## src/rtl/icmp_rx.sv

```systemverilog
// icmp_rx: GMII receive-side ICMP echo-request parser.
// Filters IPv4 ICMP echo requests addressed to the board and latches the
// requester's MAC, IP, identifier and sequence number for the reply path.
// Optional feature macro: ICMP_RX_CRC_CHECK_EN builds an FCS check; without
// it the last four bytes of the frame are ignored.

`ifdef ICMP_RX_CRC_CHECK_EN
// Byte-wide reflected CRC-32 (poly 0xEDB88320). crc_out is the FCS value
// as transmitted: complemented, low byte first on the wire.
module crc32 (
  input  logic        clk,
  input  logic        rst,
  input  logic        crc_load,
  input  logic [31:0] pre_crc,
  input  logic [7:0]  data_in,
  input  logic        crc_en,
  output logic [31:0] crc_out
);
  logic [31:0] crc_q;
  logic [31:0] crc_next;

  // Next CRC after folding in one byte, LSB first.
  always_comb begin
    crc_next = crc_q ^ {24'h0, data_in};
    for (int i = 0; i < 8; i++) begin
      crc_next = crc_next[0] ? ((crc_next >> 1) ^ 32'hEDB8_8320) : (crc_next >> 1);
    end
  end

  // Running CRC register: seeded on load, advanced on each enabled byte.
  always_ff @(posedge clk) begin
    if (rst)           crc_q <= 32'hFFFF_FFFF;
    else if (crc_load) crc_q <= pre_crc;
    else if (crc_en)   crc_q <= crc_next;
  end

  assign crc_out = ~crc_q;
endmodule
`endif

module icmp_rx #(
  parameter logic [47:0] BOARD_MAC = 48'h00_11_22_33_44_55,
  parameter logic [31:0] BOARD_IP  = {8'd192, 8'd168, 8'd1, 8'd10},
  parameter int          MAX_FRAME = 1522
) (
  input  logic        clk,
  input  logic        rst,
  input  logic [7:0]  gmii_eth_rxd,
  input  logic        gmii_eth_rxdv,
  output logic [47:0] pc_mac,
  output logic [31:0] pc_ip,
  output logic [15:0] identify,
  output logic [15:0] seq_num,       // ICMP sequence number ("sequence" is a reserved word)
  output logic        icmp_rx_done,
  output logic        icmp_rx_err
);

  typedef enum logic [2:0] {
    IDLE, PRE, ETH_HDR, IP_HDR, ICMP_HDR, PAYLOAD, DROP
  } state_t;

  localparam logic [10:0] MAX_CNT = 11'(MAX_FRAME);
  localparam logic [10:0] MIN_CNT = 11'd46;

  state_t      state;
  logic        prev_dv;
  logic [2:0]  pre_cnt;
  logic [10:0] byte_cnt;     // bytes accepted since SFD; also the header offset
  logic [47:0] sh_mac;
  logic [31:0] sh_ip;
  logic [15:0] sh_id;
  logic [15:0] sh_seq;
  logic        chk_byte;
  logic [7:0]  exp_byte;
  logic        fcs_ok;

  // Filter table: which header offsets must match and the byte they must equal.
  // NOTE: every always_comb output gets a default first, so no path leaves a
  // latch behind.
  always_comb begin
    chk_byte = 1'b1;
    exp_byte = 8'h00;
    case (byte_cnt)
      11'd0:   exp_byte = BOARD_MAC[47:40];
      11'd1:   exp_byte = BOARD_MAC[39:32];
      11'd2:   exp_byte = BOARD_MAC[31:24];
      11'd3:   exp_byte = BOARD_MAC[23:16];
      11'd4:   exp_byte = BOARD_MAC[15:8];
      11'd5:   exp_byte = BOARD_MAC[7:0];
      11'd12:  exp_byte = 8'h08;               // EtherType IPv4
      11'd13:  exp_byte = 8'h00;
      11'd14:  exp_byte = 8'h45;               // version 4, IHL 5
      11'd23:  exp_byte = 8'h01;               // protocol ICMP
      11'd30:  exp_byte = BOARD_IP[31:24];
      11'd31:  exp_byte = BOARD_IP[23:16];
      11'd32:  exp_byte = BOARD_IP[15:8];
      11'd33:  exp_byte = BOARD_IP[7:0];
      11'd34:  exp_byte = 8'h08;               // echo request
      11'd35:  exp_byte = 8'h00;               // code 0
      default: chk_byte = 1'b0;
    endcase
  end

`ifdef ICMP_RX_CRC_CHECK_EN
  // The last four bytes are the FCS, so bytes reach the CRC only once four
  // newer bytes have arrived behind them.
  logic [3:0][7:0] fcs_dly;
  logic [2:0]      dly_cnt;
  logic            crc_load;
  logic            byte_take;
  logic            crc_en;
  logic [31:0]     crc_out;

  assign crc_load  = (state == PRE) && gmii_eth_rxdv && (gmii_eth_rxd == 8'hD5);
  assign byte_take = gmii_eth_rxdv && (state inside {ETH_HDR, IP_HDR, ICMP_HDR, PAYLOAD});
  assign crc_en    = byte_take && (dly_cnt == 3'd4);

  // Four-byte delay line in front of the CRC, restarted at SFD.
  always_ff @(posedge clk) begin
    if (rst) begin
      fcs_dly <= '0;
      dly_cnt <= 3'd0;
    end else if (crc_load) begin
      dly_cnt <= 3'd0;
    end else if (byte_take) begin
      fcs_dly <= {fcs_dly[2:0], gmii_eth_rxd};
      if (dly_cnt != 3'd4) dly_cnt <= dly_cnt + 3'd1;
    end
  end

  crc32 u_crc32 (
    .clk      (clk),
    .rst      (rst),
    .crc_load (crc_load),
    .pre_crc  (32'hFFFF_FFFF),
    .data_in  (fcs_dly[3]),
    .crc_en   (crc_en),
    .crc_out  (crc_out)
  );

  // fcs_dly[3] holds the first FCS byte to arrive, which carries crc_out[7:0].
  assign fcs_ok = (crc_out == {fcs_dly[0], fcs_dly[1], fcs_dly[2], fcs_dly[3]});
`else
  assign fcs_ok = 1'b1;
`endif

  // Frame parser: preamble, header filtering, field capture and result pulses.
  // NOTE: all state here uses <= so every read sees the pre-edge value,
  // regardless of statement order.
  always_ff @(posedge clk) begin
    if (rst) begin
      state        <= IDLE;
      // Seeding with the live rxdv means a frame already running at reset
      // release never looks like a rising edge.
      prev_dv      <= gmii_eth_rxdv;
      pre_cnt      <= 3'd0;
      byte_cnt     <= 11'd0;
      sh_mac       <= '0;
      sh_ip        <= '0;
      sh_id        <= '0;
      sh_seq       <= '0;
      pc_mac       <= '0;
      pc_ip        <= '0;
      identify     <= '0;
      seq_num      <= '0;
      icmp_rx_done <= 1'b0;
      icmp_rx_err  <= 1'b0;
    end else begin
      prev_dv      <= gmii_eth_rxdv;
      icmp_rx_done <= 1'b0;
      icmp_rx_err  <= 1'b0;

      case (state)
        IDLE: begin
          if (gmii_eth_rxdv && !prev_dv) begin
            if (gmii_eth_rxd == 8'h55) begin
              state   <= PRE;
              pre_cnt <= 3'd1;
            end else begin
              state <= DROP;
            end
          end
        end

        PRE: begin
          if (!gmii_eth_rxdv) begin
            state <= IDLE;
          end else if (gmii_eth_rxd == 8'h55) begin
            if (pre_cnt == 3'd7) state <= DROP;
            else                 pre_cnt <= pre_cnt + 3'd1;
          end else if (gmii_eth_rxd == 8'hD5) begin
            state    <= ETH_HDR;
            byte_cnt <= 11'd0;
          end else begin
            state <= DROP;
          end
        end

        ETH_HDR, IP_HDR, ICMP_HDR, PAYLOAD: begin
          if (!gmii_eth_rxdv) begin
            state <= IDLE;
            if ((state == PAYLOAD) && (byte_cnt >= MIN_CNT) && fcs_ok) begin
              icmp_rx_done <= 1'b1;
              pc_mac       <= sh_mac;
              pc_ip        <= sh_ip;
              identify     <= sh_id;
              seq_num      <= sh_seq;
            end else begin
              icmp_rx_err <= 1'b1;
            end
          end else if (byte_cnt == MAX_CNT) begin
            icmp_rx_err <= 1'b1;
            state       <= DROP;
          end else if (chk_byte && (gmii_eth_rxd != exp_byte)) begin
            state <= DROP;
          end else begin
            byte_cnt <= byte_cnt + 11'd1;
            if (byte_cnt >= 11'd6  && byte_cnt <= 11'd11) sh_mac <= {sh_mac[39:0], gmii_eth_rxd};
            if (byte_cnt >= 11'd26 && byte_cnt <= 11'd29) sh_ip  <= {sh_ip[23:0],  gmii_eth_rxd};
            if (byte_cnt >= 11'd38 && byte_cnt <= 11'd39) sh_id  <= {sh_id[7:0],   gmii_eth_rxd};
            if (byte_cnt >= 11'd40 && byte_cnt <= 11'd41) sh_seq <= {sh_seq[7:0],  gmii_eth_rxd};
            if (byte_cnt == 11'd13) state <= IP_HDR;
            if (byte_cnt == 11'd33) state <= ICMP_HDR;
            if (byte_cnt == 11'd41) state <= PAYLOAD;
          end
        end

        DROP: begin
          if (!gmii_eth_rxdv) state <= IDLE;
        end

        default: state <= IDLE;
      endcase
    end
  end

endmodule

```

## config.mk

```make
export PLATFORM = ihp-sg13g2
export DESIGN_NAME = icmp_rx
export DESIGN_NICKNAME = d
export VERILOG_FILES = /design/src/rtl/icmp_rx.sv
export SDC_FILE = /design/constraint.sdc
export NUM_CORES = 1
export LEC_CHECK = 0
export ABC_AREA = 1
export CAP_MARGIN = 20
export CELL_PAD_IN_SITES_DETAIL_PLACEMENT = 2
export CELL_PAD_IN_SITES_GLOBAL_PLACEMENT = 2
export CORE_ASPECT_RATIO = 1.1
export CORE_MARGIN = 22
export CORE_UTILIZATION = 40
export CTS_BUF_LIST = sg13g2_buf_16
export DETAILED_ROUTE_END_ITERATION = 12
export DONT_BUFFER_PORTS = 1
export GPL_TIMING_DRIVEN = 0
export HOLD_SLACK_MARGIN = 0.02
export PLACE_DENSITY_LB_ADDON = 0.2
export SYNTH_ARGS = -nofsm -noshare
export SYNTH_HDL_FRONTEND = slang
export SYNTH_HIERARCHICAL = 1
export SYNTH_SLANG_ARGS = --single-unit
```

## constraint.sdc

```tcl
create_clock -name clk -period 3.55 [get_ports clk]
set_input_delay 0 -clock clk [delete_from_list [all_inputs] [get_ports clk]]
set_output_delay 0 -clock clk [all_outputs]
set_load 0.02 [all_outputs]
```

After elaboration in Yosys (flattened, before gate mapping)
Index checks and enable logic that the tools add are counted.

word-level totals
  logic and storage cells = 128
  output and inout port bits = 114
  bits in registers = 244

operators by class
  bitwise operators = 4
  mux-type cells = 33
  add/sub/neg operators = 2
  order comparisons = 9
  reduce and logical (&&, ||, !) cells = 26
  equality and inequality tests = 40

operators with widths
  kind                                                                                   number
  8-bit one-hot mux with 11 select lines                                                 1
  11-bit two-way mux                                                                     6
  11-bit by 6-bit == test with 1-bit output (second input constant)                      5
  3-bit two-way mux                                                                      18
  11-bit by 4-bit == test with 1-bit output (second input constant)                      3
  11-bit by 5-bit == test with 1-bit output (second input constant)                      3
  11-bit by 6-bit greater-or-equal comparator with 1-bit output (second input constant)  3
  11-bit by 2-bit == test with 1-bit output (second input constant)                      2
  11-bit by 3-bit == test with 1-bit output (second input constant)                      2
  11-bit by 6-bit less-or-equal comparator with 1-bit output (second input constant)     2
  2-bit != test (second input constant)                                                  11
  11-bit one-hot mux with 2 select lines                                                 1
  5-bit AND reduction                                                                    4
  16-bit OR reduction                                                                    1
  3-bit == test (second input constant)                                                  4
  3-bit one-hot mux with 4 select lines                                                  1
  11-bit by 1-bit adder with 11-bit output (second input constant)                       1
  11-bit by 1-bit == test with 1-bit output (second input constant)                      1
  11-bit == test (second input constant)                                                 1
  11-bit by 3-bit greater-or-equal comparator with 1-bit output (second input constant)  1
  11-bit by 5-bit greater-or-equal comparator with 1-bit output (second input constant)  1
  11-bit by 4-bit less-or-equal comparator with 1-bit output (second input constant)     1
  11-bit by 5-bit less-or-equal comparator with 1-bit output (second input constant)     1
  11-bit zero test                                                                       1
  other kinds (22)                                                                       39

Depth between registers and ports, before layout
Gate-level depths: netlist of run 1.

  depth in word-level cells = 9
  depth in mapped cells = 19
  mapped depth without buffers = 18

Least setup slack after synthesis of run 1
OpenSTA, ideal clock, no wires.

  path kind = flip-flop to flip-flop
  start = reg byte_cnt[9]
  end = reg byte_cnt[6]
  slack = 1.979 ns
  required time = 3.430 ns
  clock period less this slack = 1.571 ns
  data arrival time = 1.451 ns
  path buffers = 1
  library setup time = 0.120 ns
  cell stages (with the launch flop) = 17
  cell sequence = dfrbpq_1 -> buf_8 -> nor2_2 -> nand2_2 -> nor3_2 -> nand3_1 -> nand2_2 -> xor2_1 -> nor2_1 -> nor2b_1 -> nand2_2 -> nand3_1 -> nand2_2 -> nor2_2 -> nand3_1 -> nand2_2 -> nor2_2

on the way
  longest elaborated chain between the ends = 7
  elaborated cells between the ends (all ways) = 27
  those cells by class = eq/ne: 19; mux: 2; reduce/logical: 6

RTL lines
  element                                                            RTL line  text
  start, declared                                                    68        logic [10:0] byte_cnt;
  start signal, assigned                                             217       byte_cnt <= byte_cnt + 11'd1;
  11-bit by 6-bit == test with 1-bit output (tied with other cells)  83        case (byte_cnt)
  2-bit OR reduction (no line)                                       --
  8-bit one-hot mux with 11 select lines                             83
  8-bit != test                                                      214       end else if (chk_byte && (gmii_eth_rxd != exp_byte)) begin
  1-bit logical AND                                                  214
  2-bit != test (no line)                                            --
  7-bit AND reduction (no line) (*)                                  --

Every way passes the cells marked *; elsewhere a longest branch is shown, timed or not.
A chain may end at the register's enable or synchronous reset.

Worst setup path after layout of run 1
  start = reg byte_cnt[5]
  end = reg pc_mac[31]

on the way
  longest elaborated chain between the ends = 3

RTL lines
  element                                                        RTL line  text
  11-bit by 6-bit greater-or-equal comparator with 1-bit output  202       if ((state == PAYLOAD) && (byte_cnt >= MIN_CNT) && fcs_ok) begin
  1-bit logical AND                                              202
  3-bit AND reduction (no line)                                  --
  end signal, assigned                                           204       pc_mac <= sh_mac;
  end, declared                                                  50        output logic [47:0] pc_mac,

Every way passes these cells.

==> impl_metrics.tcl, run 1 <==
set metrics [dict create \
    outcome "complete, no violations" \
    finalCriticalPeriod_ps 2830 \
    first_iter_violations 315 \
    slowest_stage "buf_1" \
    cts_htree_levels 3 \
    min_path_type "in2reg" \
    reg2reg_depth 15 \
    multi_input_area_um2 5950 \
    hold_start "gmii_eth_rxdv" \
    finalCritPeriodShare 0.798 \
    cts_resized 0 \
    cp_top_family "buffers and inverters" \
    drc_errors 0 \
    syn-cell-area_um2 19600 \
    cp.required_ps 3670 \
    wire_per_inst_um 32.3 \
    powerDensity_nw_per_um2 279 \
    num-fill-cells 3055 \
    grt_max_degree 9 \
    port_buffers 0 \
    clk_pin_slew_worst_paths_ps 30 \
    hold_slack_ps 72.2 \
    tightest_slew_ps 361 \
    slew_headroom 0.856 \
    core_um2 48600 \
    register_area_um2 12000 \
    first_pass_iters 4 \
    grt-busiest-layer "Metal2" \
    startpoint_type "register" \
    root_buffer "buf_16" \
    p_leak_nw 1640 \
    via_per_inst 5.69 \
    nets 1520 \
    initial_core_util 0.404 \
    path_max_fanout 8 \
    via_count 8590 \
    cts_buffer_depth 3 \
    cts_tree "done" \
    fp.dieW_um 255 \
    post-dp-hpwl_um 38200 \
    netlist_instances 1147 \
    tns_ps 0 \
    synthDistinctLibCells 29 \
    synth_top_cell_by_area "dfrbpq_1" \
    drive_gt1_frac 0.0643 \
    grtUsageTotal 0.0913 \
    setup_viol 0 \
    hold_depth 5 \
    reg2reg_setup_slack_ps 720 \
    timing.rr.start "byte_cnt[5]$_SDFFE_PP0P_" \
    cap_violations 0 \
    final_core_util 0.491 \
    synth-seq-area-share 0.609 \
    cts_sinks 244 \
    timing.final.max_slew_violations 0 \
    end_kind "register" \
    finalHoldViolations 0 \
    area_growth_pct 21.5 \
    cp.buffers_inverters 8 \
    overflow 0 \
    synth_ff_type "dfrbpq_1" \
    grt_pass1_wl_um 73100 \
    ant_nets 0 \
    avgSynthCellArea_um2 17.1 \
    routed_wl_um 48700 \
    ys_warn_count 3 \
    taps 0 \
    n_antenna_cell 0 \
    arrival_ps 2950 \
    pin_count 125 \
    final_cells 1509 \
    synth.most_common_cell "dfrbpq_1" \
    antenna_found_initial 0 \
    dp.cells 1464 \
    yosysTopAreaCellShare 0.609 \
    cts_buffers 40 \
    rsz0062_at_grt "false" \
    timing_worst_setup_path_type "reg2reg" \
    peakVddDrop_uv 4030 \
    hold_end "state[0]$_SDFFE_PP0P_" \
    gp_congestion 0.528 \
    critical_path.cell_chain "buf_16, buf_1, nand2_1, nor3_2, nand2_1, o21ai_1, nand2_1, inv_1, buf_1, buf_2, buf_1, buf_2, buf_1, o21ai_1, a21oi_1" \
    use_metal3 0.136 \
    netlist_top_cells_count "dfrbpq_1 (244), a21oi_1 (240), o21ai_1 (236)" \
    metal2_usage 0.240 \
    critPathMaxStageDelay_ps 320 \
    grt_pass1_vias 9473 \
    skew_ps 5.35 \
    final_area_um2 23800 \
    yosys_register_bits 244 \
    cpMostUsedCell "buf_1" \
    clock.fmax_ghz 0.353 \
    clk_latency_ps 260 \
    row_count 61 \
    use_metal4 0 \
    r2r-end "pc_mac[31]$_SDFFE_PP0P_" \
    synthTopCellsByArea "dfrbpq_1 (61%), a21oi_1 (11%), o21ai_1 (11%), inv_1 (4.1%), buf_1 (2.8%)" \
    die_area_um2 70500 \
    drv_fanout 0 \
    die_y_um 276 \
    dpl_cell_area_um2 21900 \
]
-- sequential cells by signal, indices dropped and copies added (netlist names) --
register,count
identify,16
pre_cnt,3
sh_ip,32
icmp_rx_err,1
sh_id,16
pc_ip,32
sh_seq,16
byte_cnt,11
state,3
seq_num,16
prev_dv,1
icmp_rx_done,1
sh_mac,48
pc_mac,48
-- cell usage in the layout, fill, tap and decap left out, drive strengths merged --
master | synthesis | layout
nor2b | 14 | 14
nand4 | 6 | 6
nor3 | 11 | 11
xnor2 | 4 | 4
nand2b | 2 | 2
dlygate4sd3 | 0 | 3
a22oi | 4 | 4
a21oi | 240 | 240
nand3b | 1 | 1
nand3 | 25 | 25
o21ai | 236 | 236
a221oi | 2 | 2
xor2 | 1 | 1
nor4 | 7 | 7
nor2 | 34 | 34
dfrbpq | 244 | 244
nand2 | 67 | 67
tiehi | 1 | 244
inv | 155 | 156
buf | 93 | 208
-- worst min-delay path, delay by kind of cell --
family          cells  cell delay, ps
simple gates        4             210
compound gates      1              80
-- cells by family (layout without fill, tap and decap cells) --
kind of cell              count (synthesis)  count (layout)  share of synthesized area
buffers and inverters                   248             367                     0.0870
xor gates and xnor gates                  5               5                    0.00370
AOI/OAI and AO/OA                       482             482                      0.224
other                                     1             244                   0.000370
DFF                                     244             244                      0.609
and+or+nand+nor                         167             167                     0.0757
-- worst max path at each step --
| stage | from | end | slack (ps) | depth (start not counted) |
|---|---|---|---|---|
| detailed placement | byte_cnt[5]$_SDFFE_PP0P_ | pc_mac[31]$_SDFFE_PP0P_ | 690 | 15 |
| floorplan | byte_cnt[9]$_SDFFE_PP0P_ | byte_cnt[6]$_SDFFE_PP0P_ | 1980 | 16 |
| global placement | byte_cnt[9]$_SDFFE_PP0P_ | pc_ip[5]$_SDFFE_PP0P_ | 1390 | 12 |
| finish | byte_cnt[5]$_SDFFE_PP0P_ | pc_mac[31]$_SDFFE_PP0P_ | 720 | 15 |
| global route | byte_cnt[5]$_SDFFE_PP0P_ | pc_mac[31]$_SDFFE_PP0P_ | 420 | 15 |
| CTS | byte_cnt[5]$_SDFFE_PP0P_ | pc_mac[31]$_SDFFE_PP0P_ | 670 | 15 |
-- repair_timing --
| action | in CTS | in global routing |
|---|---|---|
| hold endpoints to repair | 14 | 0 |
| hold buffers | 3 | 0 |
| setup buffers | 0 | 0 |
| endpoints found under the setup margin | 0 | 0 |
-- power breakdown --
group | internal (W) | total, W | switching [W]
clock | 0.00168 | 0.00253 | 0.000848
combinational | 0.000101 | 0.000340 | 0.000239
sequential | 0.00375 | 0.00377 | 0.0000115
total | 0.00554 | 0.00664 | 0.00110
-- layer usage --
layer / vias up / share of wire / wire length, um
Metal1: 4537 / - / -
Metal4: 0 / 0.0087 / 423
Metal3: 49 / 0.41 / 20200
Metal2: 4004 / 0.58 / 28100
Metal5: - / 0 / 0
-- per-stage QoR --
stage	power (W)	worst slack, ps
floorplan	0.00403	1980
global placement	0.00411	1390
CTS	0.00667	671
detailed placement	0.00413	691
finish	0.00664	717
global route	0.00681	425
-- area by class of cell --
type                    count  share of cell area
multi-input cells         654               0.250
repair buffers             77              0.0246
inverters                 155              0.0362
clock buffers              41              0.0780
plain buffers              93              0.0355
tie cells                 244              0.0743
flip-flops and latches    244               0.501
clock inverters             1            0.000457
Note: power is estimated with default switching activity, not from simulation.
==> run 2, diff against run 1 <==
ABC_AREA = 0   (was 1)
CORE_UTILIZATION = 37   (was 40)
clock period = 2.6 ns   (was 3.55 ns; I/O delays follow)
==> run 2 against run 1 <==
Effect of this change:
- via count up 4.8%
- routed wire length up 2.0%
- cell count up 7.0%
- clock power up 37%
- sequential cell count unchanged
- area after synthesis up 3.2%
- worst setup slack worse by 510 ps
- critical path type unchanged
- critical endpoint is now byte_cnt[2]$_SDFFE_PP0P_
- largest power group unchanged
==> impl_metrics.tcl, run 2 <==
set metrics [dict create \
    drc_errors 0 \
    cts_htree_levels 3 \
    final_core_util 0.456 \
    setup_slack_ps 205 \
    end_kind "register" \
    critical_path.cell_chain "buf_4, buf_1, nand2_1, buf_2, buf_1, nor4_2, xor2_1, a21o_1, nor4_2, buf_2, nand4_1, buf_4, buf_8, buf_1, a21oi_1, xnor2_1, nor2_1" \
    path_max_fanout 8 \
    cts_tree "done" \
    first_iter_violations 348 \
    ant_nets 0 \
    startpoint_type "register" \
    root_buffer "buf_16" \
    netlist_instances 1242 \
    pin_count 125 \
    power.total_w 0.00897 \
    yosysTopAreaCellShare 0.590 \
    critPathMaxStageDelay_ps 190 \
    pre_cts_slack_ps -118 \
    arrival_ps 2520 \
    die_y_um 289 \
    outcome "complete, no violations" \
    slowest_stage "nor4_2" \
    synth_ff_type "dfrbpq_1" \
    synthDistinctLibCells 34 \
    drv_fanout 0 \
    avgSynthCellArea_um2 16.3 \
    first_pass_iters 4 \
    final_cell_mix "nand2_1 (466), a21oi_1 (246), dfrbpq_1 (244), tiehi (244), buf_1 (170)" \
    skew_ps 8.29 \
    routed_wl_um 49700 \
    cts_sinks 244 \
    drive_gt1_frac 0.0489 \
    die_area_um2 77300 \
    finalCritPeriodShare 0.921 \
    cap_violations 0 \
    wire_per_inst_um 30.8 \
    top_regs "pc_mac (48), sh_mac (48)" \
    grt_max_degree 9 \
    peakVddDrop_uv 10600 \
    synth_top_cell_by_area "dfrbpq_1" \
    grt_pass1_vias 9950 \
    yosys_register_bits 244 \
    num-fill-cells 3530 \
    via_count 9006 \
    timing_worst_setup_path_type "reg2reg" \
    final_common_cell "nand2_1" \
    via_per_inst 5.58 \
    fp.dieW_um 267 \
    min_path_type "in2reg" \
    finalHoldViolations 0 \
    p_leak_nw 1890 \
    clk_pin_slew_worst_paths_ps 30 \
    finalCriticalPeriod_ps 2390 \
    overflow 0 \
    netlist_top_cells_count "nand2_1 (466), a21oi_1 (246), dfrbpq_1 (244)" \
    rsz0062_at_grt "false" \
    area_growth_pct 21.3 \
    grt_pass1_wl_um 75500 \
    core_um2 53900 \
    final_cells 1614 \
    cts_buffers 40 \
    clock.fmax_ghz 0.418 \
    synthTopCellsByArea "dfrbpq_1 (59%), nand2_1 (17%), a21oi_1 (11%), buf_1 (3.3%), o21ai_1 (0.85%)" \
    syn-cell-area_um2 20200 \
    synth-seq-area-share 0.590 \
    port_buffers 0 \
    synth.most_common_cell "nand2_1" \
    ys_warn_count 3 \
    gp_congestion 0.510 \
    grtUsageTotal 0.0844 \
    cts_buffer_depth 3 \
    nets 1625 \
    clk_latency_ps 260 \
    post-dp-hpwl_um 38800 \
    dp.cells 1568 \
    powerDensity_nw_per_um2 365 \
    cp.required_ps 2730 \
    cpMostUsedCell "buf_1" \
    antenna_found_initial 0 \
    timing.final.max_slew_violations 0 \
    tightest_slew_ps 594 \
    n_antenna_cell 0 \
    taps 0 \
    slew_headroom 0.763 \
    setup_viol 0 \
    row_count 64 \
    initial_core_util 0.376 \
]
==> run 2: cell types whose count changed in the layout (fill, tap and decap cells not counted), moves of 11 or more <==
cell / delta
nor2_2: -11
buf_2: +11
buf_1: +20
inv_1: -136
nand3_1: -11
o21ai_1: -217
nand2_2: -15
nand2_1: +415
==> run 2: where the power goes <==
part           internal (W)  total, W  switching, W
Combinational      0.000111  0.000373      0.000262
Clock               0.00230   0.00347       0.00117
Sequential          0.00512   0.00513    0.00000632
Total               0.00753   0.00897       0.00144
==> run 2: layout make-up <==
class,instances,area [um2],area share
Sequential cell,244,12000,0.487
Multi-Input combinational cell,875,7360,0.300
Clock buffer,41,1860,0.0757
Tie cell,244,1770,0.0721
Buffer,109,860,0.0350
Timing Repair Buffer,87,666,0.0271
Inverter,13,70.8,0.00288
Clock inverter,1,10.9,0.000443
==> run 2: through the flow <==
stage / instance area, um2 / setup TNS, ps / hold slack [ps]
CTS: 24500 / 0 / 29.0
global route: 24600 / 0 / 54.4
global placement: 22000 / 0 / 33.9
floorplan: 22000 / 0 / 32.2
detailed placement: 22600 / -363 / 33.7
finish: 24600 / 0 / 48.7
==> run 2: worst max-delay path: cells and delay by family (launching register included) <==
kind | cells | cell delay [ps]
buf+inv | 8 | 1020
xor+xnor | 2 | 230
compound gates | 2 | 270
simple gates | 5 | 570
flops | 1 | 170
==> run 2: logic make-up (layout without fill, tap and decap cells) <==
logic type / count (synthesis) / after routing / share of synthesized area
buf+inv: 122 / 251 / 0.0459
mux: 1 / 1 / 0.000896
compound gates: 283 / 283 / 0.130
xor+xnor: 12 / 12 / 0.00860
other cells: 1 / 244 / 0.000359
flops: 244 / 244 / 0.590
simple gates: 579 / 579 / 0.223
==> run 2: path summary, 6_finish.rpt <==
check / startpoint / to / slack (ps) / cells after the start
hold reg to reg: sh_ip[31]$_SDFFE_PP0P_ / pc_ip[31]$_SDFFE_PP0P_ / 290 / 2
hold / removal: gmii_eth_rxd[0] / sh_id[0]$_SDFFE_PP0P_ / 50 / 3
setup reg to reg: byte_cnt[1]$_SDFFE_PP0P_ / byte_cnt[2]$_SDFFE_PP0P_ / 210 / 17
setup / recovery: byte_cnt[1]$_SDFFE_PP0P_ / byte_cnt[2]$_SDFFE_PP0P_ / 210 / 17
==> run 2: metal layers <==
layer | GRT usage | routed length [um] | vias up
Metal1 | - | - | 4807
Metal2 | 0.214 | 27300 | 4145
Metal3 | 0.132 | 21800 | 52
Metal4 | 0.000390 | 537 | 2
Metal5 | 0 | 12 | -
==> run 2: repair_timing <==
action | 4_1_cts | 5_1_grt
hold endpoints to repair | 4 | 0
resized for setup | 1 | 7
setup endpoints to repair | 33 | 65
hold buffers | 2 | 0
setup buffers | 0 | 2
pin swaps | 0 | 1
